$ cat config.mk
export PLATFORM = ihp-sg13g2
export DESIGN_NAME = ball_motion_flat
export DESIGN_NICKNAME = d
export VERILOG_FILES = /design/src/rtl/ball_motion_pkg.sv /design/src/rtl/ball_motion_if.sv /design/src/rtl/ball_motion_step.sv /design/src/rtl/ball_motion.sv /design/src/flat_wrapper.sv
export SDC_FILE = /design/constraint.sdc
export NUM_CORES = 1
export LEC_CHECK = 0
export BUFFER_PORTS_ARGS = -buffer_cell sg13g2_buf_4
export CAP_MARGIN = 20
export CORE_MARGIN = 20
export CORE_UTILIZATION = 40
export CTS_CLUSTER_SIZE = 7
export DETAILED_ROUTE_END_ITERATION = 6
export GPL_ROUTABILITY_DRIVEN = 0
export GPL_TIMING_DRIVEN = 0
export SKIP_LAST_GASP = 1
export SLEW_MARGIN = 20
export SYNTH_ARGS = -nofsm -noshare
export SYNTH_HDL_FRONTEND = slang
export SYNTH_SLANG_ARGS = --single-unit
$ cat constraint.sdc
create_clock -name clk -period 2.74 [get_ports clk]
set_input_delay 0.548 -clock clk [delete_from_list [all_inputs] [get_ports clk]]
set_output_delay 0.548 -clock clk [all_outputs]
set_load 0.005 [all_outputs]
$ cat src/rtl/ball_motion_pkg.sv
// rtl/ball_motion_pkg.sv - playfield geometry, state encodings and shared types for the Pong ball
package ball_motion_pkg;

    localparam int SCREEN_W   = 640;
    localparam int SCREEN_H   = 480;
    localparam int BALL_SIZE  = 8;
    localparam int PADDLE_H   = 64;
    localparam int PADDLE_W   = 8;
    localparam int PADDLE_XL  = 16;
    localparam int PADDLE_XR  = 616;
    localparam int SPEED      = 2;
    localparam int HOLD_TICKS = 60;
    localparam int SCORE_W    = 4;
    localparam int HOLD_W     = $clog2(HOLD_TICKS);

    typedef logic signed [11:0] coord_t;
    typedef logic [9:0]         pos_t;
    typedef logic [SCORE_W-1:0] score_t;
    typedef logic [HOLD_W-1:0]  hold_t;

    localparam logic [1:0] ST_IDLE   = 2'd0;
    localparam logic [1:0] ST_PLAY   = 2'd1;
    localparam logic [1:0] ST_SCORED = 2'd2;

    // Signed working-width constants so every comparison happens before truncation.
    localparam coord_t SPEED_C     = coord_t'(SPEED);
    localparam coord_t BALL_C      = coord_t'(BALL_SIZE);
    localparam coord_t PADDLE_H_C  = coord_t'(PADDLE_H);
    localparam coord_t PADDLE_XL_C = coord_t'(PADDLE_XL);
    localparam coord_t L_FACE_C    = coord_t'(PADDLE_XL + PADDLE_W);
    localparam coord_t PADDLE_XR_C = coord_t'(PADDLE_XR);
    localparam coord_t R_FACE_C    = coord_t'(PADDLE_XR + PADDLE_W);
    localparam coord_t R_STOP_C    = coord_t'(PADDLE_XR - BALL_SIZE);
    localparam coord_t X_MAX_C     = coord_t'(SCREEN_W - BALL_SIZE);
    localparam coord_t Y_MAX_C     = coord_t'(SCREEN_H - BALL_SIZE);

    localparam pos_t  CENTER_X  = pos_t'((SCREEN_W - BALL_SIZE) / 2);
    localparam pos_t  CENTER_Y  = pos_t'((SCREEN_H - BALL_SIZE) / 2);
    localparam hold_t HOLD_LAST = hold_t'(HOLD_TICKS - 1);

    // Direction bits are "moving toward smaller coordinate".
    typedef struct packed {
        pos_t x;
        pos_t y;
        logic dx_neg;
        logic dy_neg;
    } ball_t;

    typedef struct packed {
        logic hit_l;
        logic hit_r;
        logic miss_l;
        logic miss_r;
    } step_evt_t;

    function automatic coord_t widen(input pos_t p);
        return $signed({2'b00, p});
    endfunction

    function automatic score_t sat_inc(input score_t s);
        return (&s) ? s : s + 1'b1;
    endfunction

endpackage

$ cat src/rtl/ball_motion_if.sv
// rtl/ball_motion_if.sv - game-tick, paddle and ball/score signals between game logic and its peers
interface ball_motion_if;
    import ball_motion_pkg::*;

    logic   tick;
    logic   serve;
    pos_t   paddle_l_y;
    pos_t   paddle_r_y;
    pos_t   ball_x;
    pos_t   ball_y;
    score_t score_l;
    score_t score_r;
    logic   point;
    logic   in_play;

    modport master (
        output tick, serve, paddle_l_y, paddle_r_y,
        input  ball_x, ball_y, score_l, score_r, point, in_play
    );

    modport slave (
        input  tick, serve, paddle_l_y, paddle_r_y,
        output ball_x, ball_y, score_l, score_r, point, in_play
    );

endinterface

$ cat src/rtl/ball_motion_step.sv
// rtl/ball_motion_step.sv - one-tick ball advance: walls, paddle hits and misses
module ball_motion_step
    import ball_motion_pkg::*;
(
    input  ball_t     cur,
    input  pos_t      paddle_l_y,
    input  pos_t      paddle_r_y,
    output ball_t     nxt,
    output step_evt_t evt
);

    coord_t nx;
    coord_t ny;
    coord_t pl;
    coord_t pr;
    logic   zone_l;
    logic   zone_r;
    logic   over_l;
    logic   over_r;
    logic   hit_l;
    logic   hit_r;
    logic   miss_l;
    logic   miss_r;

    assign pl = widen(paddle_l_y);
    assign pr = widen(paddle_r_y);
    assign nx = cur.dx_neg ? widen(cur.x) - SPEED_C : widen(cur.x) + SPEED_C;
    assign ny = cur.dy_neg ? widen(cur.y) - SPEED_C : widen(cur.y) + SPEED_C;

    // Paddle zones only count when the ball is heading into that paddle.
    assign zone_l = cur.dx_neg && (nx <= L_FACE_C) && (nx + BALL_C > PADDLE_XL_C);
    assign zone_r = !cur.dx_neg && (nx + BALL_C >= PADDLE_XR_C) && (nx < R_FACE_C);
    assign over_l = (ny < pl + PADDLE_H_C) && (ny + BALL_C > pl);
    assign over_r = (ny < pr + PADDLE_H_C) && (ny + BALL_C > pr);

    assign hit_l  = zone_l && over_l;
    assign hit_r  = zone_r && over_r;
    assign miss_l = !hit_l && (nx <= 12'sd0);
    assign miss_r = !hit_r && (nx >= X_MAX_C);

    assign evt = '{hit_l: hit_l, hit_r: hit_r, miss_l: miss_l, miss_r: miss_r};

    always_comb begin
        nxt = cur;

        if (ny <= 12'sd0) begin
            nxt.y      = '0;
            nxt.dy_neg = 1'b0;
        end else if (ny >= Y_MAX_C) begin
            nxt.y      = pos_t'(Y_MAX_C);
            nxt.dy_neg = 1'b1;
        end else begin
            nxt.y = pos_t'(ny);
        end

        // After a miss dx already points at the loser for the next serve.
        if (hit_l) begin
            nxt.x      = pos_t'(L_FACE_C);
            nxt.dx_neg = 1'b0;
        end else if (hit_r) begin
            nxt.x      = pos_t'(R_STOP_C);
            nxt.dx_neg = 1'b1;
        end else if (miss_l) begin
            nxt.x      = '0;
            nxt.dx_neg = 1'b1;
        end else if (miss_r) begin
            nxt.x      = pos_t'(X_MAX_C);
            nxt.dx_neg = 1'b0;
        end else begin
            nxt.x = pos_t'(nx);
        end
    end

endmodule

$ cat src/rtl/ball_motion.sv
// rtl/ball_motion.sv - Pong ball game logic: serve/play/hold FSM, scoring, per-tick ball advance
module ball_motion
    import ball_motion_pkg::*;
(
    input  logic          clk,
    input  logic          rst,
    ball_motion_if.slave  bus
);

    logic [1:0] state_q;
    logic [1:0] state_d;
    ball_t      ball_q;
    ball_t      ball_d;
    hold_t      hold_q;
    hold_t      hold_d;
    score_t     score_l_q;
    score_t     score_l_d;
    score_t     score_r_q;
    score_t     score_r_d;
    logic       point_q;
    logic       point_d;

    ball_t      step_nxt;
    step_evt_t  step_evt;
    logic       scored_l;
    logic       scored_r;

    ball_motion_step u_step (
        .cur        (ball_q),
        .paddle_l_y (bus.paddle_l_y),
        .paddle_r_y (bus.paddle_r_y),
        .nxt        (step_nxt),
        .evt        (step_evt)
    );

    // A miss past the left edge is a point for the right player and vice versa.
    assign scored_r = step_evt.miss_l && !step_evt.hit_l;
    assign scored_l = step_evt.miss_r && !step_evt.hit_r;

    always_comb begin
        state_d   = state_q;
        ball_d    = ball_q;
        hold_d    = hold_q;
        score_l_d = score_l_q;
        score_r_d = score_r_q;
        point_d   = 1'b0;

        case (state_q)
            ST_IDLE: begin
                if (bus.serve) begin
                    state_d = ST_PLAY;
                end
            end
            ST_PLAY: begin
                if (bus.tick) begin
                    ball_d = step_nxt;
                    if (scored_l || scored_r) begin
                        state_d = ST_SCORED;
                        point_d = 1'b1;
                        hold_d  = '0;
                    end
                    if (scored_r) begin
                        score_r_d = sat_inc(score_r_q);
                    end
                    if (scored_l) begin
                        score_l_d = sat_inc(score_l_q);
                    end
                end
            end
            ST_SCORED: begin
                if (bus.tick) begin
                    if (hold_q == HOLD_LAST) begin
                        state_d  = ST_IDLE;
                        hold_d   = '0;
                        ball_d.x = CENTER_X;
                        ball_d.y = CENTER_Y;
                    end else begin
                        hold_d = hold_q + 1'b1;
                    end
                end
            end
            default: begin
                state_d = ST_IDLE;
            end
        endcase
    end

    always_ff @(posedge clk) begin
        if (rst) begin
            state_q   <= ST_IDLE;
            ball_q    <= '{x: CENTER_X, y: CENTER_Y, dx_neg: 1'b0, dy_neg: 1'b0};
            hold_q    <= '0;
            score_l_q <= '0;
            score_r_q <= '0;
            point_q   <= 1'b0;
        end else begin
            state_q   <= state_d;
            ball_q    <= ball_d;
            hold_q    <= hold_d;
            score_l_q <= score_l_d;
            score_r_q <= score_r_d;
            point_q   <= point_d;
        end
    end

    assign bus.ball_x  = ball_q.x;
    assign bus.ball_y  = ball_q.y;
    assign bus.score_l = score_l_q;
    assign bus.score_r = score_r_q;
    assign bus.point   = point_q;
    assign bus.in_play = (state_q == ST_PLAY);

endmodule
$ cat src/flat_wrapper.sv
// flat-port wrapper written by rule: the top's interface ports become plain ports
module ball_motion_flat import ball_motion_pkg::*;
  (clk, rst, bus_tick, bus_serve, bus_paddle_l_y, bus_paddle_r_y, bus_ball_x, bus_ball_y, bus_score_l, bus_score_r, bus_point, bus_in_play);
  ball_motion_if bus_i ();
  input  logic clk;
  input  logic rst;
  input wire logic [$bits(bus_i.tick)-1:0] bus_tick;
  input wire logic [$bits(bus_i.serve)-1:0] bus_serve;
  input wire logic [$bits(bus_i.paddle_l_y)-1:0] bus_paddle_l_y;
  input wire logic [$bits(bus_i.paddle_r_y)-1:0] bus_paddle_r_y;
  output wire logic [$bits(bus_i.ball_x)-1:0] bus_ball_x;
  output wire logic [$bits(bus_i.ball_y)-1:0] bus_ball_y;
  output wire logic [$bits(bus_i.score_l)-1:0] bus_score_l;
  output wire logic [$bits(bus_i.score_r)-1:0] bus_score_r;
  output wire logic [$bits(bus_i.point)-1:0] bus_point;
  output wire logic [$bits(bus_i.in_play)-1:0] bus_in_play;
  assign bus_i.tick = bus_tick;
  assign bus_i.serve = bus_serve;
  assign bus_i.paddle_l_y = bus_paddle_l_y;
  assign bus_i.paddle_r_y = bus_paddle_r_y;
  assign bus_ball_x = bus_i.ball_x;
  assign bus_ball_y = bus_i.ball_y;
  assign bus_score_l = bus_i.score_l;
  assign bus_score_r = bus_i.score_r;
  assign bus_point = bus_i.point;
  assign bus_in_play = bus_i.in_play;
  ball_motion u_core (.clk(clk), .rst(rst), .bus(bus_i));
endmodule
==> key figures, run 1 <==
Status
  • Outcome: complete, no violations

Floorplan
  • Width of the chip: 177.8 um
  • Die Y: 177.8 um
  • Die footprint: 0.03162 mm2
  • Rows: 35
  • Tap cells: 0
  • Core area: 0.01816 mm2
  • Starting Density: 41.83%
  • IO Pins: 54

Placement
  • Detailed Place HPWL: 15150 um
  • IO Port Bufs: 45
  • Pre-CTS WS: 0.2238 ns
  • Placed insts: 752

Clock network
  • PostCTS Resize Cnt: 0
  • Root Driver: buf_4
  • Max Buffers Root-to-Sink: 2
  • CTS tree: done
  • CTS HTree Levels: 3
  • Clock transition at path regs: 0.04 ns
  • Num CTS Buffers: 9
  • Clock Latency Late Sink: 0.22 ns
  • CTS Sinks: 36

Worst setup path
  • Worst path arrival time: 2.50 ns
  • Slowest-stage cell, CP: nor4_2
  • CP most frequent cell: nand2b_1
  • Crit end category: register
  • CP bufs+invs: 2
  • WS Path Type: register to register
  • CP Cell Sequence: buf_4 > buf_1 > nand2b_1 > nor4_2 > or3_1 > nand2_1 > a221oi_1 > and4_1 > a22oi_1 > a21oi_1 > nand2b_1 > nand3_1
  • Worst-path fanout max: 8
  • CP top delay family: simple AND/OR/NAND/NOR gates
  • Required @ worst endpoint: 2.82 ns
  • Crit-path max cell delay: 0.29 ns
  • Critical Path Source Type: register

Cells and area
  • Multi-input combinational cell area: 0.004966 mm2
  • Total Nets Final: 788
  • Post-Layout Cell Count: 766
  • Area grow syn2layout: 17.01%
  • Sequential Area: 0.001764 mm2
  • Fillers: 1129
  • Ant diodes: 0
  • Share of cells above drive strength 1: 12.40%

Logic synthesis
  • Post-Synthesis Cells: 642
  • Synth Warn #: 1
  • Register area share after synthesis: 23.22%
  • Synth top area cells: dfrbpq_1, o21ai_1, a21oi_1
  • Yosys top cell by area: dfrbpq_1
  • Most frequent cell after synthesis: o21ai_1
  • Area share of the largest cell type after synthesis: 23.22%
  • Cell variety after synth: 39
  • Post-Syn Area: 0.007597 mm2
  • Most instantiated cells after synthesis: o21ai_1, a21oi_1, nand2_1
  • Post-synth top flop: dfrbpq_1
  • #FFs+latches synth: 36
  • Syn Area/Cell: 11.83 um2

GRT
  • Total track usage: 7.908%
  • Top Usage Layer GRT: Metal2
  • Pin count of the biggest net entering global routing: 9
  • Vias in the first global route: 4784
  • Grt Metal3 use: 11.86%
  • Metal2 Use GR: 20.34%
  • Metal4 Usage GRT: 0.4908%
  • First-pass GRT wire length: 29470 um
  • Total gr overflow: 0
  • Initial antenna violation count: 0

Pwr
  • Net Sw Power: 0.2804 mW
  • Clock power share: 20.8%
  • Pleak: 613.6 nW
  • PwrDens: 136.6 mW/mm2
  • Total internal power: 0.9333 mW
  • Peak VDD IR: 0.002898 V
  • Comb pwr share: 20.8%
  • Sw frac: 23.09%
  • Reg power frac: 58.3%

Routing
  • Vias: 4924
  • Antenna Violating Nets Remaining: 0
  • # DRC: 0
  • 1st-pass router iterations: 4
  • Iter 0 DRT Violations: 270
  • Wire per inst: 24.05 um
  • Vias per cell: 6.428
  • WL final: 18420 um

Timing
  • Peak Freq: 0.4140 GHz
  • Min Tclk post-route: 2.416 ns
  • Max-fanout violation count: 0
  • Worst Skew: 0.004156 ns
  • Slew @ Worst Pin: 0.3397 ns
  • Period utilisation layout: 88.17%
  • Setup-failing EPs final: 0
  • RSZ-0062 raised after global routing: no
  • Hold Fails Final Rpt: 0
  • Max-slew headroom: 86.45%
  • Max Slew Vio Count: 0
  • PnR worst setup slack: 0.3243 ns
  • Setup_tns: 0 ns

Worst hold path
  • Min-delay worst type: register to register

Job
  • MaxCap Viol Count: 0
## repair_timing
item                       CTS  global route
setup buffers                0             1
hold buffers                 0             0
setup endpoints to repair    0             2
## layout make-up
type	count	area share, %
clock inverter	4	0.2449
multi-input combinational	497	55.87
tie	39	3.184
timing repair buffer	74	9.798
clock buffer	9	1.470
inverter	35	2.164
buffer	72	7.430
sequential	36	19.84
## cells in the final DEF, fill, tap and decap left out, types with 6 or more instances in the layout
| cell | Yosys | layout |
|---|---|---|
| buf_1 | 48 | 76 |
| o21ai_1 | 73 | 73 |
| a21oi_1 | 69 | 69 |
| buf_4 | 4 | 59 |
| nand2_1 | 51 | 51 |
| nor2_1 | 46 | 46 |
| inv_1 | 34 | 38 |
| dfrbpq_1 | 36 | 36 |
| tiehi | 1 | 36 |
| nand3_1 | 32 | 32 |
| a22oi_1 | 22 | 22 |
| nor3_1 | 21 | 21 |
| xnor2_1 | 19 | 19 |
| and2_1 | 16 | 16 |
| nor2b_1 | 16 | 16 |
| buf_2 | 15 | 15 |
| a221oi_1 | 15 | 15 |
| nand4_1 | 14 | 14 |
| a21o_1 | 14 | 14 |
| and3_1 | 12 | 12 |
| nand2b_1 | 10 | 10 |
| or2_1 | 10 | 10 |
| or3_1 | 10 | 10 |
| or4_1 | 10 | 10 |
| nand3b_1 | 8 | 8 |
| nor4_1 | 6 | 6 |
## final timing paths
check | end | slack [ns] | depth (start not counted) | startpoint
worst max-delay path | u_core.bus.ball_x[3] | 0.32 | 12 | u_core.ball_q[0]
worst min register to register | u_core.state_q[0] | 0.30 | 1 | u_core.state_q[1]
worst min-delay path | u_core.state_q[0] | 0.30 | 1 | u_core.state_q[1]
worst max register to register | u_core.bus.ball_x[3] | 0.32 | 12 | u_core.ball_q[0]
## registers in the layout, summed over array words and instances, names as in the netlist
name                cells
u_core.ball_q           2
u_core.hold_q           6
u_core.state_q          2
u_core.bus.ball_x       9
u_core.bus.score_l      4
u_core.bus.score_r      4
u_core.bus.ball_y       8
u_core.bus.point        1
## layer usage
layer | part of all wire, % | wire, um
Metal2 | 51 | 9449
Metal3 | 42 | 7820
Metal4 | 6.1 | 1125
Metal5 | 0.15 | 28
## cells by family (layout without fill, tap and decap cells)
kind of cell	count (synthesis)	in the layout	synth area share (%)
muxes	3	3	0.7166
and+or+nand+nor	277	277	34.75
DFF	36	36	23.22
AOI/OAI and AO/OA	196	196	25.88
xor gates and xnor gates	21	21	4.013
other	2	39	0.1911
buffers and inverters	107	194	11.23
## power groups by stage
stage / clock network [mW] / logic (mW) / registers [mW]
floorplan: 0 / 0.166 / 0.715
global placement: 0 / 0.238 / 0.717
detailed placement: 0 / 0.250 / 0.717
CTS: 0.263 / 0.251 / 0.708
global route: 0.285 / 0.280 / 0.708
finish: 0.253 / 0.253 / 0.709
## stage by stage
stage,total power [mW],hold slack (ns),instance area (um2),utilization (%)
4_1_cts,1.222,0.3019,8874,48.86
2_1_floorplan,0.8817,0.2564,7865,-
6_report,1.214,0.3037,8889,48.94
3_5_place_dp,0.9664,0.2819,8722,48.02
5_1_grt,1.273,0.3164,8889,48.94
3_3_place_gp,0.9546,0.2662,8519,46.90
(Power assumes the default switching activity.)
==> run 2: changes to the inputs <==
--- a/config.mk
+++ b/config.mk
@@ -5,12 +5,12 @@
 export SDC_FILE = /design/constraint.sdc
 export NUM_CORES = 1
 export LEC_CHECK = 0
-export BUFFER_PORTS_ARGS = -buffer_cell sg13g2_buf_4
 export CAP_MARGIN = 20
 export CORE_MARGIN = 20
 export CORE_UTILIZATION = 40
 export CTS_CLUSTER_SIZE = 7
 export DETAILED_ROUTE_END_ITERATION = 6
+export DONT_BUFFER_PORTS = 1
 export GPL_ROUTABILITY_DRIVEN = 0
 export GPL_TIMING_DRIVEN = 0
 export SKIP_LAST_GASP = 1
==> run 2 against run 1 <==
- flip-flop and latch count unchanged
- highest routed layer unchanged
- maximum frequency decreased by 0.25%
- final cell count decreased by 5.9%
==> key figures, run 2 (synthesis results as in run 1) <==
Timing
  • Slew @ Worst Pin: 0.3417 ns
  • Period utilisation layout: 88.39%
  • Setup-failing EPs final: 0
  • Max-fanout violation count: 0
  • Setup_tns: 0 ns
  • RSZ-0062 raised after global routing: no
  • Min Tclk post-route: 2.422 ns
  • Max-slew headroom: 86.37%
  • Hold Fails Final Rpt: 0
  • Max Slew Vio Count: 0
  • Peak Freq: 0.4129 GHz
  • Worst Skew: 0.007409 ns

Cells and area
  • Largest register FFs: 9
  • Final Util: 45.34%
  • Most common cell after layout, fill and taps aside: buf_1
  • Share of cells above drive strength 1: 6.935%
  • Ant diodes: 0
  • Fillers: 1192
  • Most frequent cells in the layout: buf_1, o21ai_1, a21oi_1
  • Total Nets Final: 743
  • Area grow syn2layout: 8.407%

Worst setup path
  • Required @ worst endpoint: 2.82 ns
  • Worst path arrival time: 2.50 ns
  • Crit end category: register
  • Critical Path Source Type: register
  • Worst R2R Setup Slack: 0.32 ns
  • Cell depth of the worst flop-to-flop path: 12
  • RR Endpoint: u_core.bus.ball_x[3]
  • CP top delay family: simple AND/OR/NAND/NOR gates
  • Crit-path max cell delay: 0.27 ns
  • CP most frequent cell: nand2b_1
  • CP Cell Sequence: buf_4 > buf_1 > nand2b_1 > nor4_2 > or3_1 > nand2_1 > a221oi_1 > and4_1 > a22oi_1 > a21oi_1 > nand2b_1 > nand3_1
  • Slowest-stage cell, CP: nor4_2
  • Worst-path fanout max: 8
  • WS Path Type: register to register
  • R2R Path Start: u_core.ball_q[0]
  • CP bufs+invs: 2

Placement
  • IO Port Bufs: 0
  • Detailed Place HPWL: 15150 um

GRT
  • Total gr overflow: 0
  • Total track usage: 7.949%
  • Initial antenna violation count: 0
  • Pin count of the biggest net entering global routing: 9
  • Vias in the first global route: 4677
  • First-pass GRT wire length: 29280 um

Routing
  • Iter 0 DRT Violations: 319
  • # DRC: 0
  • Metal3 wire length: 7960 um
  • Vias: 4755
  • Wire per inst: 25.73 um
  • Metal4 routed WL: 881 um
  • Antenna Violating Nets Remaining: 0
  • Metal2 Wirelength: 9704 um
  • 1st-pass router iterations: 4
  • WL final: 18550 um
  • Vias per cell: 6.595

Clock network
  • Root Driver: buf_4
  • CTS Hold Bufs: 0
  • CTS HTree Levels: 3
  • Clock transition at path regs: 0.04 ns
  • Num CTS Buffers: 9
  • CTS Sinks: 36
  • Clock Latency Late Sink: 0.23 ns
  • Max Buffers Root-to-Sink: 2
  • CTS tree: done

Pwr
  • Net Sw Power: 0.2704 mW
  • Comb pwr share: 18.8%
  • Pleak: 640.4 nW
  • PwrDens: 143.7 mW/mm2
  • Clock power share: 21.3%
  • Peak VDD IR: 0.002193 V
  • Reg power frac: 59.9%
  • Sw frac: 22.85%
  • Total internal power: 0.9125 mW

Floorplan
  • IO Pins: 54
  • Starting Density: 41.83%
  • Rows: 35
  • Die footprint: 0.03162 mm2
  • Die Y: 177.8 um
  • Tap cells: 0
  • Width of the chip: 177.8 um
  • Core area: 0.01816 mm2

Worst hold path
  • Hold Startpoint: u_core.state_q[1]
  • WHS Path Cells: 1
  • Worst Hold End: u_core.state_q[0]
  • Min-delay worst type: register to register

Job
  • MaxCap Viol Count: 0

Status
  • Outcome: complete, no violations
## run 2: metrics by stage
stage          instance area (um2)  power [mW]  instances  hold WS [ns]  setup WS [ns]
6_report                      8236       1.184        721        0.2858         0.3182
5_1_grt                       8236       1.237        721        0.3117        0.08836
4_1_cts                       8221       1.188        720        0.2870         0.1440
3_5_place_dp                  8069      0.9357        707        0.2707         0.1641
3_3_place_gp                  7865      0.9235        679        0.2703         0.2705
2_1_floorplan                 7865      0.8817        679        0.2564         0.8179
## run 2: layout make-up
type                    count  area, um2  area share, %
clock inverters             4      21.77         0.2644
clock buffers               9      130.6          1.586
repair buffers             29      217.7          2.644
inverters                  35      192.3          2.335
plain buffers              72      660.4          8.019
tie cells                  39      283.0          3.437
multi-input cells         497       4966          60.30
flip-flops and latches     36       1764          21.41
## run 2: timing repair
item	4_1_cts	5_1_grt
gates resized for setup	0	0
setup buffers	0	1
endpoints found under the setup margin	0	4
## run 2: power by group through the flow
stage	Clock, mW	Sequential [mW]	Combinational (mW)
4_1_cts	0.260	0.709	0.220
6_report	0.252	0.709	0.222
5_1_grt	0.281	0.709	0.247
3_3_place_gp	0	0.716	0.207
3_5_place_dp	0	0.717	0.219
2_1_floorplan	0	0.715	0.166
## run 2: worst max path at each step
stage                                end                  from  depth (start not counted)
CTS                 u_core.bus.ball_x[3]  u_core.bus.ball_y[3]                         13
detailed placement  u_core.bus.ball_x[3]     bus_paddle_r_y[6]                         13
floorplan           u_core.bus.ball_x[2]     bus_paddle_r_y[6]                         12
finish              u_core.bus.ball_x[3]      u_core.ball_q[0]                         12
global placement    u_core.bus.ball_x[2]     bus_paddle_r_y[6]                         12
global route        u_core.bus.ball_x[3]      u_core.ball_q[0]                         12
## run 2: metal layers
| metal | share of wire (%) | vias to the layer above | track usage, % |
|---|---|---|---|
| Metal1 | - | 2393 | - |
| Metal2 | 52 | 2176 | 20.72 |
| Metal3 | 43 | 184 | 11.85 |
| Metal4 | 4.7 | 2 | 0.3176 |
| Metal5 | 0.038 | - | 0 |
==> run 3: changes to the inputs <==
--- a/config.mk
+++ b/config.mk
@@ -7,7 +7,7 @@
 export LEC_CHECK = 0
 export CAP_MARGIN = 20
 export CORE_MARGIN = 20
-export CORE_UTILIZATION = 40
+export CORE_UTILIZATION = 30
 export CTS_CLUSTER_SIZE = 7
 export DETAILED_ROUTE_END_ITERATION = 6
 export DONT_BUFFER_PORTS = 1
==> run 3 against run 2 <==
- via count shrank 4.6%
- wire length decreased by 0.90%
- total power up 12%
- critical path depth rose by 3
- final cell count unchanged
- largest cell class unchanged
- clock skew shrank 0.0047 ns
- combinational power barely moved
==> key figures, run 3 (synthesis results as in run 1) <==
GRT
  • First-pass GRT wire length: 28540 um
  • Total gr overflow: 0
  • Vias in the first global route: 4409
  • Initial antenna violation count: 0
  • Total track usage: 6.179%
  • Pin count of the biggest net entering global routing: 9

Clock network
  • PostCTS Resize Cnt: 0
  • Num CTS Buffers: 9
  • Clock Latency Late Sink: 0.17 ns
  • Root Driver: buf_8
  • CTS HTree Levels: 3
  • Clock transition at path regs: 0.03 ns
  • CTS tree: done
  • CTS Sinks: 36
  • Max Buffers Root-to-Sink: 2

Worst setup path
  • RR Endpoint: u_core.hold_q[2]
  • WS Path Type: register to register
  • Cell depth of the worst flop-to-flop path: 15
  • Required @ worst endpoint: 2.78 ns
  • Worst path arrival time: 2.39 ns
  • Critical Path Source Type: register
  • Worst R2R Setup Slack: 0.39 ns
  • R2R Path Start: u_core.bus.ball_x[1]
  • Crit end category: register
  • Worst-path fanout max: 8

Cells and area
  • Most frequent cells in the layout: buf_1, o21ai_1, a21oi_1
  • Share of cells above drive strength 1: 6.935%
  • Most common cell after layout, fill and taps aside: buf_1
  • Post-Layout Cell Count: 721
  • Largest register FFs: 9
  • Area grow syn2layout: 9.482%
  • Ant diodes: 0
  • Total Nets Final: 743

Job
  • MaxCap Viol Count: 0

Floorplan
  • Die footprint: 0.03965 mm2
  • Die Y: 199.1 um
  • IO Pins: 54
  • Tap cells: 0
  • Core area: 0.02462 mm2
  • Rows: 41
  • Starting Density: 30.85%
  • Width of the chip: 199.1 um

Timing
  • RSZ-0062 raised after global routing: no
  • Worst Skew: 0.002703 ns
  • Max-fanout violation count: 0
  • Slew @ Worst Pin: 0.3968 ns
  • Peak Freq: 0.4247 GHz
  • Min Tclk post-route: 2.354 ns
  • Max-slew headroom: 84.17%
  • Setup-failing EPs final: 0
  • Period utilisation layout: 85.93%
  • Setup_tns: 0 ns
  • Hold Fails Final Rpt: 0
  • Max Slew Vio Count: 0

Worst hold path
  • Hold Startpoint: u_core.state_q[1]
  • WHS Path Cells: 1
  • Min-delay worst type: register to register
  • Worst Hold End: u_core.state_q[0]

Status
  • Outcome: complete, no violations

Pwr
  • PwrDens: 159.7 mW/mm2
  • Pleak: 1035 nW
  • Peak VDD IR: 0.001881 V

Routing
  • Antenna Violating Nets Remaining: 0
  • WL final: 18390 um
  • Iter 0 DRT Violations: 265
  • Vias: 4537
  • # DRC: 0
  • Vias per cell: 6.293
  • 1st-pass router iterations: 4
  • Wire per inst: 25.50 um

Placement
  • IO Port Bufs: 0
  • Detailed Place HPWL: 15160 um
  • Placed insts: 707
-- run 3: what timing repair did --
action                                  in CTS  in global routing
setup buffers                                0                  1
hold buffers                                 0                  0
endpoints found under the setup margin       0                  3
-- run 3: how the worst max path moves through the flow --
stage | start | endpoint | slack, ns | cells after the start
floorplan | bus_paddle_r_y[6] | u_core.bus.ball_x[2] | 0.82 | 12
global placement | bus_paddle_r_y[6] | u_core.bus.ball_x[2] | 0.28 | 12
detailed placement | u_core.ball_q[0] | u_core.bus.ball_x[2] | 0.17 | 13
CTS | u_core.ball_q[0] | u_core.bus.ball_x[2] | 0.14 | 13
global route | u_core.bus.ball_x[1] | u_core.hold_q[2] | 0.18 | 15
finish | u_core.bus.ball_x[1] | u_core.hold_q[2] | 0.39 | 15
-- run 3: cell type report --
type / instances / area [um2]
fill: 1707 / 16310
multi-input combinational: 497 / 4966
sequential: 36 / 1764
buffer: 72 / 660.4
tie: 39 / 283.0
timing repair buffer: 29 / 217.7
clock buffer: 9 / 212.3
inverter: 35 / 192.3
clock inverter: 4 / 21.77
-- run 3: power breakdown --
part           internal (mW)  switching, mW
clock                  0.245          0.150
combinational         0.0840          0.137
sequential             0.706        0.00482
total                   1.04          0.292
-- run 3: per-stage QoR --
stage	hold slack [ns]	setup slack [ns]	instance area [um2]	power, mW	util (%)
2_1_floorplan	0.2564	0.8179	7865	0.8817	-
4_1_cts	0.2878	0.1366	8303	1.337	33.72
6_report	0.2863	0.3856	8317	1.328	33.78
3_3_place_gp	0.2756	0.2832	7865	0.9271	31.94
5_1_grt	0.3191	0.1811	8317	1.386	33.78
3_5_place_dp	0.2798	0.1666	8069	0.9358	32.77
-- run 3: per-layer routing --
layer | track usage [%] | wire, um | part of all wire [%]
Metal2 | 14.82 | 9206 | 50
Metal3 | 10.37 | 8622 | 47
Metal4 | 0 | 559 | 3.0
Metal5 | 0 | 0 | 0
-- run 3: worst max-delay path, stage by stage (launching register included) --
cell and delay [ns]:
dfrbpq_1 0.19, buf_8 0.08, buf_1 0.14, or2_1 0.14, buf_2 0.10, nor4_2 0.28
a21oi_2 0.14, a221oi_1 0.19, or3_1 0.14, nand3_1 0.09, buf_2 0.13, nand2_2 0.07
a21oi_2 0.08, buf_1 0.15, or4_1 0.21, a21oi_1 0.08
